### config.mk
export PLATFORM = ihp-sg13g2
export DESIGN_NAME = mem_wb_stage
export DESIGN_NICKNAME = d
export VERILOG_FILES = /design/src/rtl/mem_wb_stage.sv
export SDC_FILE = /design/constraint.sdc
export NUM_CORES = 1
export LEC_CHECK = 0
export ABC_AREA = 0
export BUFFER_PORTS_ARGS = -buffer_cell sg13g2_buf_2
export CAP_MARGIN = 20
export CORE_MARGIN = 20
export CORE_UTILIZATION = 50
export CTS_BUF_LIST = sg13g2_buf_4 sg13g2_buf_8 sg13g2_buf_16
export DETAILED_ROUTE_END_ITERATION = 10
export GPL_TIMING_DRIVEN = 1
export HOLD_SLACK_MARGIN = 0.03
export PLACE_DENSITY = 0.81
export SLEW_MARGIN = 5
export SYNTH_ARGS = -nofsm -noshare
export SYNTH_HDL_FRONTEND = slang
export SYNTH_SLANG_ARGS = --single-unit
### constraint.sdc
create_clock -name clk -period 1.3 [get_ports clk]
set_input_delay 0.13 -clock clk [delete_from_list [all_inputs] [get_ports clk]]
set_output_delay 0.13 -clock clk [all_outputs]
set_load 0.01 [all_outputs]
### src/rtl/mem_wb_stage.sv
// MEM stage: issues req/ack data-memory transactions from EX/MEM and registers WB results.
// Optional misalignment trap enabled by defining MEM_ALIGN_CHECK_EN.
module mem_wb_stage #(
  parameter int TIMEOUT_CYCLES = 16,
  parameter int RD_SEL_WIDTH   = 5
) (
  input  logic                    clk,
  input  logic                    rst,
  input  logic                    valid_in,
  input  logic [31:0]             ALU_in,
  input  logic [31:0]             dato_B_in,
  input  logic [RD_SEL_WIDTH-1:0] rd_in,
  input  logic [RD_SEL_WIDTH-1:0] rt_in,
  input  logic                    reg_dst,
  input  logic                    reg_write,
  input  logic                    mem_read,
  input  logic                    mem_write,
  output logic                    dmem_req,
  output logic                    dmem_we,
  output logic [31:0]             dmem_addr,
  output logic [31:0]             dmem_wdata,
  input  logic [31:0]             dmem_rdata,
  input  logic                    dmem_ack,
  output logic                    stall_out,
  output logic [31:0]             wb_data,
  output logic [RD_SEL_WIDTH-1:0] wb_reg,
  output logic                    wb_we,
  output logic                    bus_err,
  output logic                    align_err
);

  // state | meaning
  // IDLE  | accepting instructions; ALU results pass straight to WB
  // WAIT  | memory request outstanding; upstream held until ack or timeout
  typedef enum logic {IDLE, WAIT} state_t;

  localparam logic [7:0] TC_LAST = 8'(TIMEOUT_CYCLES - 1);

  state_t                  state, state_d;
  logic [7:0]              cnt, cnt_d;
  logic                    req_d, we_d;
  logic [31:0]             addr_d, wdata_d, wb_data_d;
  logic [RD_SEL_WIDTH-1:0] wb_reg_d, lat_reg, lat_reg_d;
  logic                    wb_we_d, bus_err_d;
  logic                    lat_we, lat_we_d, lat_store, lat_store_d;
  logic                    mem_op, misalign;
  logic [RD_SEL_WIDTH-1:0] sel;

  assign mem_op = mem_read | mem_write;
  assign sel    = reg_dst ? rd_in : rt_in;

`ifdef MEM_ALIGN_CHECK_EN
  assign misalign = (ALU_in[1:0] != 2'b00);

  always_ff @(negedge clk) begin
    if (rst) align_err <= 1'b0;
    else     align_err <= (state == IDLE) & valid_in & mem_op & misalign;
  end
`else
  assign misalign  = 1'b0;
  assign align_err = 1'b0;
`endif

  assign stall_out = (state == WAIT) |
                     ((state == IDLE) & valid_in & mem_op & ~misalign & ~rst);

  always_comb begin
    state_d     = state;
    cnt_d       = cnt;
    req_d       = dmem_req;
    we_d        = dmem_we;
    addr_d      = dmem_addr;
    wdata_d     = dmem_wdata;
    wb_data_d   = wb_data;
    wb_reg_d    = wb_reg;
    wb_we_d     = 1'b0;
    bus_err_d   = 1'b0;
    lat_reg_d   = lat_reg;
    lat_we_d    = lat_we;
    lat_store_d = lat_store;
    case (state)
      IDLE: begin
        if (valid_in && mem_op) begin
          if (!misalign) begin
            state_d     = WAIT;
            cnt_d       = 8'd0;
            req_d       = 1'b1;
            we_d        = mem_write;
            // Word-addressed memory: byte offset is never presented.
            addr_d      = {ALU_in[31:2], 2'b00};
            wdata_d     = dato_B_in;
            lat_reg_d   = sel;
            lat_we_d    = reg_write;
            lat_store_d = mem_write;
          end
        end else if (valid_in) begin
          wb_data_d = ALU_in;
          wb_reg_d  = sel;
          wb_we_d   = reg_write;
        end
      end
      WAIT: begin
        // Ack is checked first so a completion on the last allowed edge is not aborted.
        if (dmem_ack) begin
          state_d = IDLE;
          cnt_d   = 8'd0;
          req_d   = 1'b0;
          if (!lat_store) begin
            wb_data_d = dmem_rdata;
            wb_reg_d  = lat_reg;
            wb_we_d   = lat_we;
          end
        end else if (cnt == TC_LAST) begin
          state_d   = IDLE;
          cnt_d     = 8'd0;
          req_d     = 1'b0;
          bus_err_d = 1'b1;
        end else begin
          cnt_d = cnt + 8'd1;
        end
      end
      default: state_d = IDLE;
    endcase
  end

  always_ff @(negedge clk) begin
    if (rst) begin
      state      <= IDLE;
      cnt        <= 8'd0;
      dmem_req   <= 1'b0;
      dmem_we    <= 1'b0;
      dmem_addr  <= 32'd0;
      dmem_wdata <= 32'd0;
      wb_data    <= 32'd0;
      wb_reg     <= '0;
      wb_we      <= 1'b0;
      bus_err    <= 1'b0;
      lat_reg    <= '0;
      lat_we     <= 1'b0;
      lat_store  <= 1'b0;
    end else begin
      state      <= state_d;
      cnt        <= cnt_d;
      dmem_req   <= req_d;
      dmem_we    <= we_d;
      dmem_addr  <= addr_d;
      dmem_wdata <= wdata_d;
      wb_data    <= wb_data_d;
      wb_reg     <= wb_reg_d;
      wb_we      <= wb_we_d;
      bus_err    <= bus_err_d;
      lat_reg    <= lat_reg_d;
      lat_we     <= lat_we_d;
      lat_store  <= lat_store_d;
    end
  end

endmodule

* Yosys cells after proc, flatten, opt, wreduce, memory -nomap -nowiden
Index checks and enable logic that the tools add are counted.
** Storage, ports and cells
- Flip-flop bits (word level) :: 118
- Bits of input ports :: 114
- Output and inout port bits :: 107
- Word-level logic and storage cells :: 61
** Operators by class
- Add/subtract/negate cells :: 1
- Equal/unequal tests :: 7
- Muxes and demuxes :: 29
- Bitwise logic cells :: 7
- Reduce and logical (&&, ||, !) cells :: 5
** Operators with widths (count)
- $mux W32 :: 4
- $pmux W32 S2 :: 1
- $mux W5 :: 5
- $mux W8 :: 3
- $pmux W8 S2 :: 1
- $mux W1 :: 11
- $pmux W5 S2 :: 1
- $add A8 B1 Y8 const B :: 1
- $eq A8 B4 Y1 const B :: 1
- $ne A2 B2 Y1 const B :: 4
- $pmux W1 S2 :: 3
- $reduce_and A2 Y1 :: 2
- $reduce_and A4 Y1 :: 1
- $and A1 B1 Y1 :: 3
- $ne A3 B2 Y1 const B :: 1
- $reduce_or A3 Y1 :: 1
- $ne A2 B1 Y1 const B :: 1
- $not A1 Y1 :: 2
- $or A1 B1 Y1 :: 2
- $logic_and A1 B1 Y1 :: 1

* Logic depth before layout (Yosys ltp)
Gate-level depths: netlist (run 1).
- Depth after elaboration :: 5
- Depth in mapped cells :: 8
- Mapped depth without buffers :: 4

==> impl_metrics.py, run 1 <==
metrics = {
    "pwr": {
        "power.total_mw": 13.66,
        "p_comb_share_pct": 12.0,
        "power.share.sequential_pct": 39.0,
        "power.internal_mw": 10.03,
        "p_clk_share_pct": 49.0,
        "ir_worst_vdd_v": 0.01965,
        "switching_share_pct": 26.59,
        "powerDensity_nw_per_um2": 735.8,
        "p_leak_nw": 342.4,
        "p_sw_mw": 3.634,
    },
    "cts": {
        "numCtsBuffers": 49,
        "cts_root_buf": "buf_8",
        "clock_path_buffers": 3,
        "cts.clk_slew.worst_paths_ns": 0.03,
        "cts_tree": "done",
        "clkLatencyLatePin_ns": 0.42,
        "cts_num_sinks": 118,
        "htreeDepth": 5,
        "hold_buffers": 0,
    },
    "layout": {
        "top_regs": "dmem_wdata (32), wb_data (32), dmem_addr (30)",
        "drive_above_1_share_pct": 36.60,
        "diodes": 0,
        "nNetsFinal": 1401,
        "area_growth_pct": 81.09,
    },
    "floorplanning": {
        "initial_utilization_pct": 51.26,
        "io_pins": 221,
        "rows": 37,
        "core_area_um2": 20010,
        "fp.dieH_um": 183.2,
        "nWellTaps": 0,
        "die_area_um2": 33570,
        "die_x_um": 183.2,
    },
    "outcome": {
        "status": "complete, but fails checks",
        "violations": "fanout limit, setup timing",
    },
    "global_route": {
        "grt_usage_pct": 13.38,
        "grt_pass1_wl_um": 50050,
        "grt_max_degree": 17,
        "antenna_found_initial": 0,
        "grt-ovfl-total": 0,
        "grt_pass1_vias": 6659,
    },
    "synthesis": {
        "ys.flop_type": "dfrbpq_1",
        "yosysUniqueCellTypes": 31,
        "netlist_area_um2": 10250,
        "seq_area_frac_synth_pct": 56.37,
        "ys_ff_latch": 118,
        "ys_warn_count": 1,
        "avgSynthCellArea_um2": 17.24,
        "synth_cells": 595,
    },
    "routing": {
        "dr_wl_metal4_um": 7954,
        "postRouteWirelength_um": 47250,
        "num_vias": 8191,
        "avgRoutedWirePerCell_um": 36.49,
        "drt_first_pass_iters": 5,
        "drc": 0,
        "wl_metal3_um": 16330,
        "wl_metal2_um": 22850,
        "drt_iter0_drc": 1000,
        "via_per_inst": 6.325,
        "postRouteAntennaNets": 0,
    },
    "setup_path": {
        "critPathKind": "flop to output pin",
        "cp-start-kind": "flop",
        "path_max_fanout": 2,
        "arrival_ns": 1.43,
        "critical_path_required_ns": 1.17,
        "cp-end-kind": "output pin",
    },
    "place": {
        "io_buffers": 217,
        "place_congestion": 0.5765,
        "hpwl_um": 20280,
    },
    "timing": {
        "finalSetupViolations": 145,
        "hold_viol_final": 0,
        "setup_tns_ns": -17.93,
        "fin_skew_ns": 0.04088,
        "fin_ws_ns": -0.2611,
        "drv_fanout": 1,
        "relSlewSlack_pct": 87.61,
        "worstMarginPinSlew_ns": 0.3107,
        "rsz0062_at_grt": "true",
        "slew_viol_final": 0,
    },
    "min_path": {
        "hold_path_class": "flop to flop",
    },
    "job": {
        "maxCapViolCount": 0,
    },
}
==> worst paths after layout <==
check	slack [ns]	endpoint	cells past startpoint	start
setup / recovery	-0.26	stall_out	3	state$_SDFF_NP0_
hold / removal	0.32	dmem_req$_SDFFE_NP0P_	2	dmem_req$_SDFFE_NP0P_
setup reg to reg	-0.05	wb_data[2]$_SDFFE_NP0P_	7	state$_SDFF_NP0_
hold reg to reg	0.32	dmem_req$_SDFFE_NP0P_	2	dmem_req$_SDFFE_NP0P_
==> stage by stage <==
step	util, %	setup WS, ns	hold slack [ns]	std cells	cell area [um^2]
after floorplan	-	-0.1930	0.2710	714	11500
after global placement	69.58	-0.3946	0.2780	977	13920
after detailed placement	69.58	-0.4212	0.2828	977	13920
after CTS	86.70	-0.2358	0.2934	1237	17350
after global routing	92.83	-0.2919	0.3294	1295	18570
final	92.83	-0.2611	0.3160	1295	18570
==> Yosys cell counts, types with 2 or more instances <==
| library cell | n | area, um^2 |
|---|---|---|
| a21oi_1 | 73 | 662.3 |
| a22oi_1 | 2 | 21.70 |
| buf_1 | 19 | 137.9 |
| buf_2 | 15 | 136.1 |
| buf_4 | 7 | 101.6 |
| buf_8 | 8 | 188.7 |
| dfrbpq_1 | 118 | 5781 |
| inv_1 | 6 | 32.66 |
| mux2_1 | 38 | 689.5 |
| nand2_1 | 136 | 987.0 |
| nand2b_1 | 8 | 72.58 |
| nand3_1 | 4 | 36.29 |
| nand3b_1 | 6 | 76.20 |
| nor2_1 | 74 | 537.1 |
| nor2b_1 | 2 | 18.14 |
| nor2b_2 | 2 | 25.40 |
| nor3_1 | 38 | 344.7 |
| o21ai_1 | 23 | 208.7 |
| or3_2 | 3 | 43.55 |
| xnor2_1 | 2 | 29.03 |
==> power groups by stage <==
| stage | combinational, mW | clock (mW) | sequential, mW |
|---|---|---|---|
| final | 1.64 | 6.69 | 5.33 |
| after global routing | 1.71 | 6.94 | 5.34 |
| after CTS | 1.27 | 6.01 | 5.30 |
| after detailed placement | 1.06 | 0.390 | 5.31 |
| after global placement | 1.04 | 0.390 | 5.30 |
| after floorplan | 0.543 | 0.390 | 5.34 |
==> layout by cell type, fill, tap and decap left out, types with 23 or more instances in the layout <==
master	count
buf_8	129
nor2_2	35
o21ai_1	23
inv_1	132
buf_2	173
nor2_1	40
tiehi	118
a21oi_1	72
dfrbpq_1	55
nand2_1	116
buf_1	171
dfrbpq_2	63
nor3_1	24
mux2_1	38
==> critical path: stages, from the launching register on <==
cell and delay (ns):
dfrbpq_2 0.19, inv_2 0.03, o21ai_1 0.05, buf_2 0.12
==> metal layers <==
metal	part of all wire, %	vias to the layer above	track usage, %
Metal5	0.24	-	0
Metal4	17	18	1.197
Metal3	35	863	16.61
Metal2	48	3976	38.52
Metal1	-	3334	-
==> cells by family after synthesis <==
logic type / Yosys count / synth area share, %
flip-flops: 118 / 56.37
AO/OA/AOI/OAI: 99 / 8.846
XOR/XNOR: 2 / 0.2831
buffers and inverters: 55 / 5.821
multiplexers: 38 / 6.723
other: 2 / 0.1415
AND/OR/NAND/NOR: 281 / 21.82
==> layout make-up <==
cell class	count	area, um^2
inverter	5	29.03
sequential	118	5895
clock buffer	49	1504
clock inverter	128	696.7
fill	372	1435
multi-input combinational	420	4166
timing repair buffer	454	5401
tie	121	878.2
==> timing repair <==
| item | 4_1_cts | 5_1_grt |
|---|---|---|
| hold endpoints to repair | 0 | 0 |
| gates resized for setup | 81 | 100 |
| setup buffers | 84 | 58 |
| pin swaps | 3 | 7 |
| endpoints found under the setup margin | 120 | 158 |
Power figures use the tool's default switching activity.
==> run 2: changes to the inputs <==
CORE_UTILIZATION = 40   (was 50)
PLACE_DENSITY = 0.67   (was 0.81)
==> impl_metrics.py, run 2 (synthesis results as in run 1) <==
metrics = {
    "cts": {
        "cts_tree": "done",
        "clock_path_buffers": 3,
        "cts_root_buf": "buf_8",
        "htreeDepth": 5,
        "hold_buffers": 0,
        "numCtsBuffers": 49,
        "cts.clk_slew.worst_paths_ns": 0.02,
        "cts_num_sinks": 118,
        "clkLatencyLatePin_ns": 0.41,
    },
    "layout": {
        "area_growth_pct": 73.76,
        "nNetsFinal": 1370,
        "diodes": 0,
        "top_regs": "dmem_wdata (32), wb_data (32), dmem_addr (30)",
        "final_common_cell": "buf_2",
        "drive_above_1_share_pct": 34.10,
        "most-common-layout-cells": "buf_2, buf_1, inv_1, tiehi, nand2_1",
        "nFillCells": 1142,
    },
    "floorplanning": {
        "io_pins": 221,
        "die_area_um2": 40050,
        "nWellTaps": 0,
        "fp.dieH_um": 200.1,
        "die_x_um": 200.1,
        "rows": 41,
        "core_area_um2": 24770,
        "initial_utilization_pct": 41.40,
    },
    "timing": {
        "relSlewSlack_pct": 90.09,
        "rsz0062_at_grt": "true",
        "slew_viol_final": 0,
        "worstMarginPinSlew_ns": 0.2484,
        "fin_skew_ns": 0.02819,
        "fin_ws_ns": -0.2513,
        "drv_fanout": 1,
        "finalSetupViolations": 104,
        "hold_viol_final": 0,
        "setup_tns_ns": -13.49,
    },
    "pwr": {
        "switching_share_pct": 21.21,
        "p_clk_share_pct": 47.2,
        "p_leak_nw": 594.6,
        "power.share.sequential_pct": 42.2,
        "p_sw_mw": 2.670,
        "power.internal_mw": 9.918,
        "powerDensity_nw_per_um2": 706.5,
        "p_comb_share_pct": 10.6,
        "ir_worst_vdd_v": 0.01385,
        "power.total_mw": 12.59,
    },
    "setup_path": {
        "cp_slowest_cell": "dfrbpq_1",
        "cp-start-kind": "flop",
        "path_max_fanout": 2,
        "slowest_delay_ns": 0.19,
        "path_cells": "inv_2, o21ai_1, buf_2",
        "timing.rr.end": "wb_data[7]$_SDFFE_NP0P_",
        "startpoint": "state$_SDFF_NP0_",
        "rrSetupSlack_ns": 0.10,
        "crit_end": "stall_out",
        "critPathKind": "flop to output pin",
        "cp-end-kind": "output pin",
        "reg2reg_depth": 9,
        "rr_startpoint": "state$_SDFF_NP0_",
        "arrival_ns": 1.42,
        "critical_path_required_ns": 1.17,
    },
    "place": {
        "place_congestion": 0.5328,
        "post-place-ws_ns": -0.3697,
        "hpwl_um": 20480,
        "io_buffers": 217,
    },
    "routing": {
        "drc": 0,
        "avgRoutedWirePerCell_um": 22.71,
        "postRouteAntennaNets": 0,
        "via_per_inst": 4.719,
        "drt_first_pass_iters": 4,
        "postRouteWirelength_um": 28710,
        "drt_iter0_drc": 247,
        "num_vias": 5965,
    },
    "min_path": {
        "hold_path_class": "flop to flop",
    },
    "job": {
        "maxCapViolCount": 0,
    },
    "global_route": {
        "antenna_found_initial": 0,
        "grt_max_degree": 17,
        "grt-ovfl-total": 0,
        "grt_pass1_wl_um": 41320,
        "grt_usage_pct": 9.172,
        "grt_pass1_vias": 5984,
    },
    "outcome": {
        "status": "complete, but fails checks",
        "violations": "fanout limit, setup timing",
    },
}
[run 2: cell count changes in the layout (fill, tap and decap cells not counted), moves of 8 or more]
cell and delta:
buf_1 -22, buf_2 +10, buf_4 +8, buf_8 -26, dfrbpq_1 +18, dfrbpq_2 -18, nor3_1 +13, nor3_2 -13
[run 2: worst max-delay path: cells and delay by family (launching register included)]
family / cells / cell delay (ns)
DFF: 1 / 0.19
buffers and inverters: 2 / 0.15
AOI/OAI and AO/OA: 1 / 0.05
[run 2: metal layers]
metal	vias to the layer above	share of wire, %	track usage [%]	routed length (um)
Metal5	-	0	0	0
Metal4	0	1.8	0.1899	509
Metal3	75	39	13.00	11100
Metal2	2600	60	24.86	17100
Metal1	3290	-	-	-
[run 2: worst min-delay path by stage]
| stage | slack [ns] | start | end | cells past startpoint |
|---|---|---|---|---|
| global placement | 0.28 | dmem_addr[13]$_SDFFE_NP0P_ | dmem_addr[13]$_SDFFE_NP0P_ | 2 |
| detailed placement | 0.28 | dmem_addr[13]$_SDFFE_NP0P_ | dmem_addr[13]$_SDFFE_NP0P_ | 2 |
| finish | 0.29 | dmem_wdata[14]$_SDFFE_NP0P_ | dmem_wdata[14]$_SDFFE_NP0P_ | 2 |
| CTS | 0.29 | dmem_wdata[1]$_SDFFE_NP0P_ | dmem_wdata[1]$_SDFFE_NP0P_ | 2 |
| floorplan | 0.27 | lat_we$_SDFFE_NP0P_ | lat_we$_SDFFE_NP0P_ | 2 |
| global route | 0.30 | lat_we$_SDFFE_NP0P_ | wb_we$_SDFF_NP0_ | 2 |
[run 2: final cells by class]
class | instances | area (um^2) | share of cell area (%)
Tie cell | 121 | 878.2 | 4.928
Timing Repair Buffer | 423 | 4790 | 26.88
Sequential cell | 118 | 5862 | 32.90
Inverter | 5 | 29.03 | 0.1629
Clock buffer | 49 | 1504 | 8.441
Clock inverter | 128 | 696.7 | 3.910
Multi-Input combinational cell | 420 | 4059 | 22.78
[run 2: timing repair]
item	4_1_cts	5_1_grt
setup buffers	78	34
resized for setup	66	38
endpoints found under the setup margin	104	145
pin swaps	0	4
[run 2: power groups by stage]
stage	clock network [mW]	registers [mW]	logic [mW]
6_report	5.95	5.31	1.33
5_1_grt	6.38	5.32	1.44
2_1_floorplan	0.390	5.34	0.543
3_3_place_gp	0.390	5.30	1.06
4_1_cts	5.93	5.30	1.24
3_5_place_dp	0.390	5.31	1.06
[run 2: through the flow]
stage | instances | utilization, % | hold slack (ns) | cell area [um^2]
after floorplan | 714 | - | 0.2710 | 11500
after global placement | 976 | 56.41 | 0.2773 | 13970
after detailed placement | 976 | 56.41 | 0.2808 | 13970
after CTS | 1230 | 69.64 | 0.2944 | 17250
after global routing | 1264 | 71.93 | 0.3018 | 17820
final | 1264 | 71.93 | 0.2909 | 17820
==> run 3: changes to the inputs <==
BUFFER_PORTS_ARGS = -buffer_cell sg13g2_buf_1   (was -buffer_cell sg13g2_buf_2)
==> impl_metrics.py, run 3 (synthesis results as in run 1) <==
metrics = {
    "outcome": {
        "status": "complete, but fails checks",
        "violations": "fanout limit, setup timing",
    },
    "cts": {
        "cts.clk_slew.worst_paths_ns": 0.03,
        "cts_tree": "done",
        "clock_path_buffers": 3,
        "htreeDepth": 5,
        "cts_num_sinks": 118,
        "cts_root_buf": "buf_8",
        "clkLatencyLatePin_ns": 0.40,
        "numCtsBuffers": 49,
    },
    "floorplanning": {
        "die_x_um": 200.1,
        "die_area_um2": 40050,
        "core_area_um2": 24770,
        "rows": 41,
        "nWellTaps": 0,
        "fp.dieH_um": 200.1,
        "io_pins": 221,
        "initial_utilization_pct": 41.40,
    },
    "layout": {
        "postLayoutCellArea_um2": 17950,
        "fin_util_pct": 72.47,
        "nNetsFinal": 1394,
        "final_common_cell": "buf_1",
        "area_growth_pct": 75.05,
        "finalNonFillerCells": 1288,
        "diodes": 0,
        "top_regs": "dmem_wdata (32), wb_data (32), dmem_addr (30)",
        "most-common-layout-cells": "buf_1, inv_1, tiehi, nand2_1, buf_8",
        "drive_above_1_share_pct": 26.40,
    },
    "timing": {
        "rsz0062_at_grt": "true",
        "finalSetupViolations": 104,
        "worstMarginPinSlew_ns": 0.2492,
        "setup_tns_ns": -13.49,
        "fin_hold_ws_ns": 0.3028,
        "relSlewSlack_pct": 90.06,
        "fin_skew_ns": 0.02226,
        "hold_viol_final": 0,
        "fin_ws_ns": -0.2261,
        "drv_fanout": 1,
        "slew_viol_final": 0,
    },
    "global_route": {
        "grt_pass1_wl_um": 41550,
        "grt-ovfl-total": 0,
        "grt_max_degree": 17,
        "antenna_found_initial": 0,
        "grt_usage_pct": 9.219,
        "grt_pass1_vias": 6101,
    },
    "setup_path": {
        "slowest_delay_ns": 0.18,
        "path_cells": "inv_2, o21ai_1, buf_2",
        "cp-end-kind": "output pin",
        "crit_buf_inv": 2,
        "critical_path_required_ns": 1.17,
        "path_max_fanout": 2,
        "cp_slowest_cell": "dfrbpq_2",
        "critPathKind": "flop to output pin",
        "cp_top_family": "flip-flops",
        "cp-start-kind": "flop",
        "arrival_ns": 1.40,
    },
    "pwr": {
        "power.total_mw": 12.62,
        "p_sw_mw": 2.679,
        "powerDensity_nw_per_um2": 702.8,
        "p_clk_share_pct": 47.0,
        "power.share.sequential_pct": 42.2,
        "ir_worst_vdd_v": 0.01964,
        "p_leak_nw": 591.3,
        "switching_share_pct": 21.24,
        "power.internal_mw": 9.936,
        "p_comb_share_pct": 10.8,
    },
    "place": {
        "post_dp_cell_area_um2": 13580,
        "post-place-ws_ns": -0.4344,
        "io_buffers": 217,
        "dp_cells": 978,
        "hpwl_um": 20360,
        "place_congestion": 0.5344,
    },
    "job": {
        "maxCapViolCount": 0,
    },
    "min_path": {
        "hold_path_class": "flop to flop",
    },
    "routing": {
        "num_vias": 6119,
        "avgRoutedWirePerCell_um": 22.59,
        "drt_first_pass_iters": 4,
        "postRouteAntennaNets": 0,
        "drc": 0,
        "postRouteWirelength_um": 29100,
        "via_per_inst": 4.751,
        "drt_iter0_drc": 340,
    },
}
[run 3: cell types whose count changed in the layout (fill, tap and decap cells not counted), sizes merged]
cell | before | now
buf | 472 | 496
[run 3: worst paths after layout]
kind	cells after the start	to	slack (ns)	from
min	2	lat_we$_SDFFE_NP0P_	0.30	lat_we$_SDFFE_NP0P_
max	3	stall_out	-0.23	state$_SDFF_NP0_
max reg2reg	6	wb_data[21]$_SDFFE_NP0P_	0.11	state$_SDFF_NP0_
min reg2reg	2	lat_we$_SDFFE_NP0P_	0.30	lat_we$_SDFFE_NP0P_
[run 3: cell type report]
class | count | area, um^2
Sequential cell | 118 | 5875
Clock buffer | 49 | 1504
Fill cell | 1121 | 6820
Timing Repair Buffer | 447 | 4877
Tie cell | 121 | 878.2
Inverter | 5 | 29.03
Multi-Input combinational cell | 420 | 4091
Clock inverter | 128 | 696.7
[run 3: power groups by stage]
stage,registers (mW),clock network [mW],logic (mW)
2_1_floorplan,5.34,0.390,0.543
3_3_place_gp,5.30,0.390,0.988
3_5_place_dp,5.31,0.390,0.993
4_1_cts,5.30,5.94,1.24
5_1_grt,5.33,6.34,1.47
6_report,5.32,5.93,1.36
[run 3: repair_timing]
item                                    CTS  global route
setup buffers                            95            40
endpoints found under the setup margin  111           144
pin swaps                                 3             5
gates resized for setup                 179            50
hold buffers                              0             0
[run 3: routing by layer]
layer	vias up	GRT usage [%]	routed length, um
Metal5	-	0	0
Metal4	0	0.08936	746
Metal3	116	12.78	11160
Metal2	2673	25.47	17180
Metal1	3330	-	-
[run 3: worst reg2reg max path, stage by stage, from the launching register on]
cell	delay [ns]
dfrbpq_2	0.18
buf_1	0.18
buf_4	0.19
buf_2	0.16
mux2_1	0.21
nor2_1	0.10
nor3_2	0.06
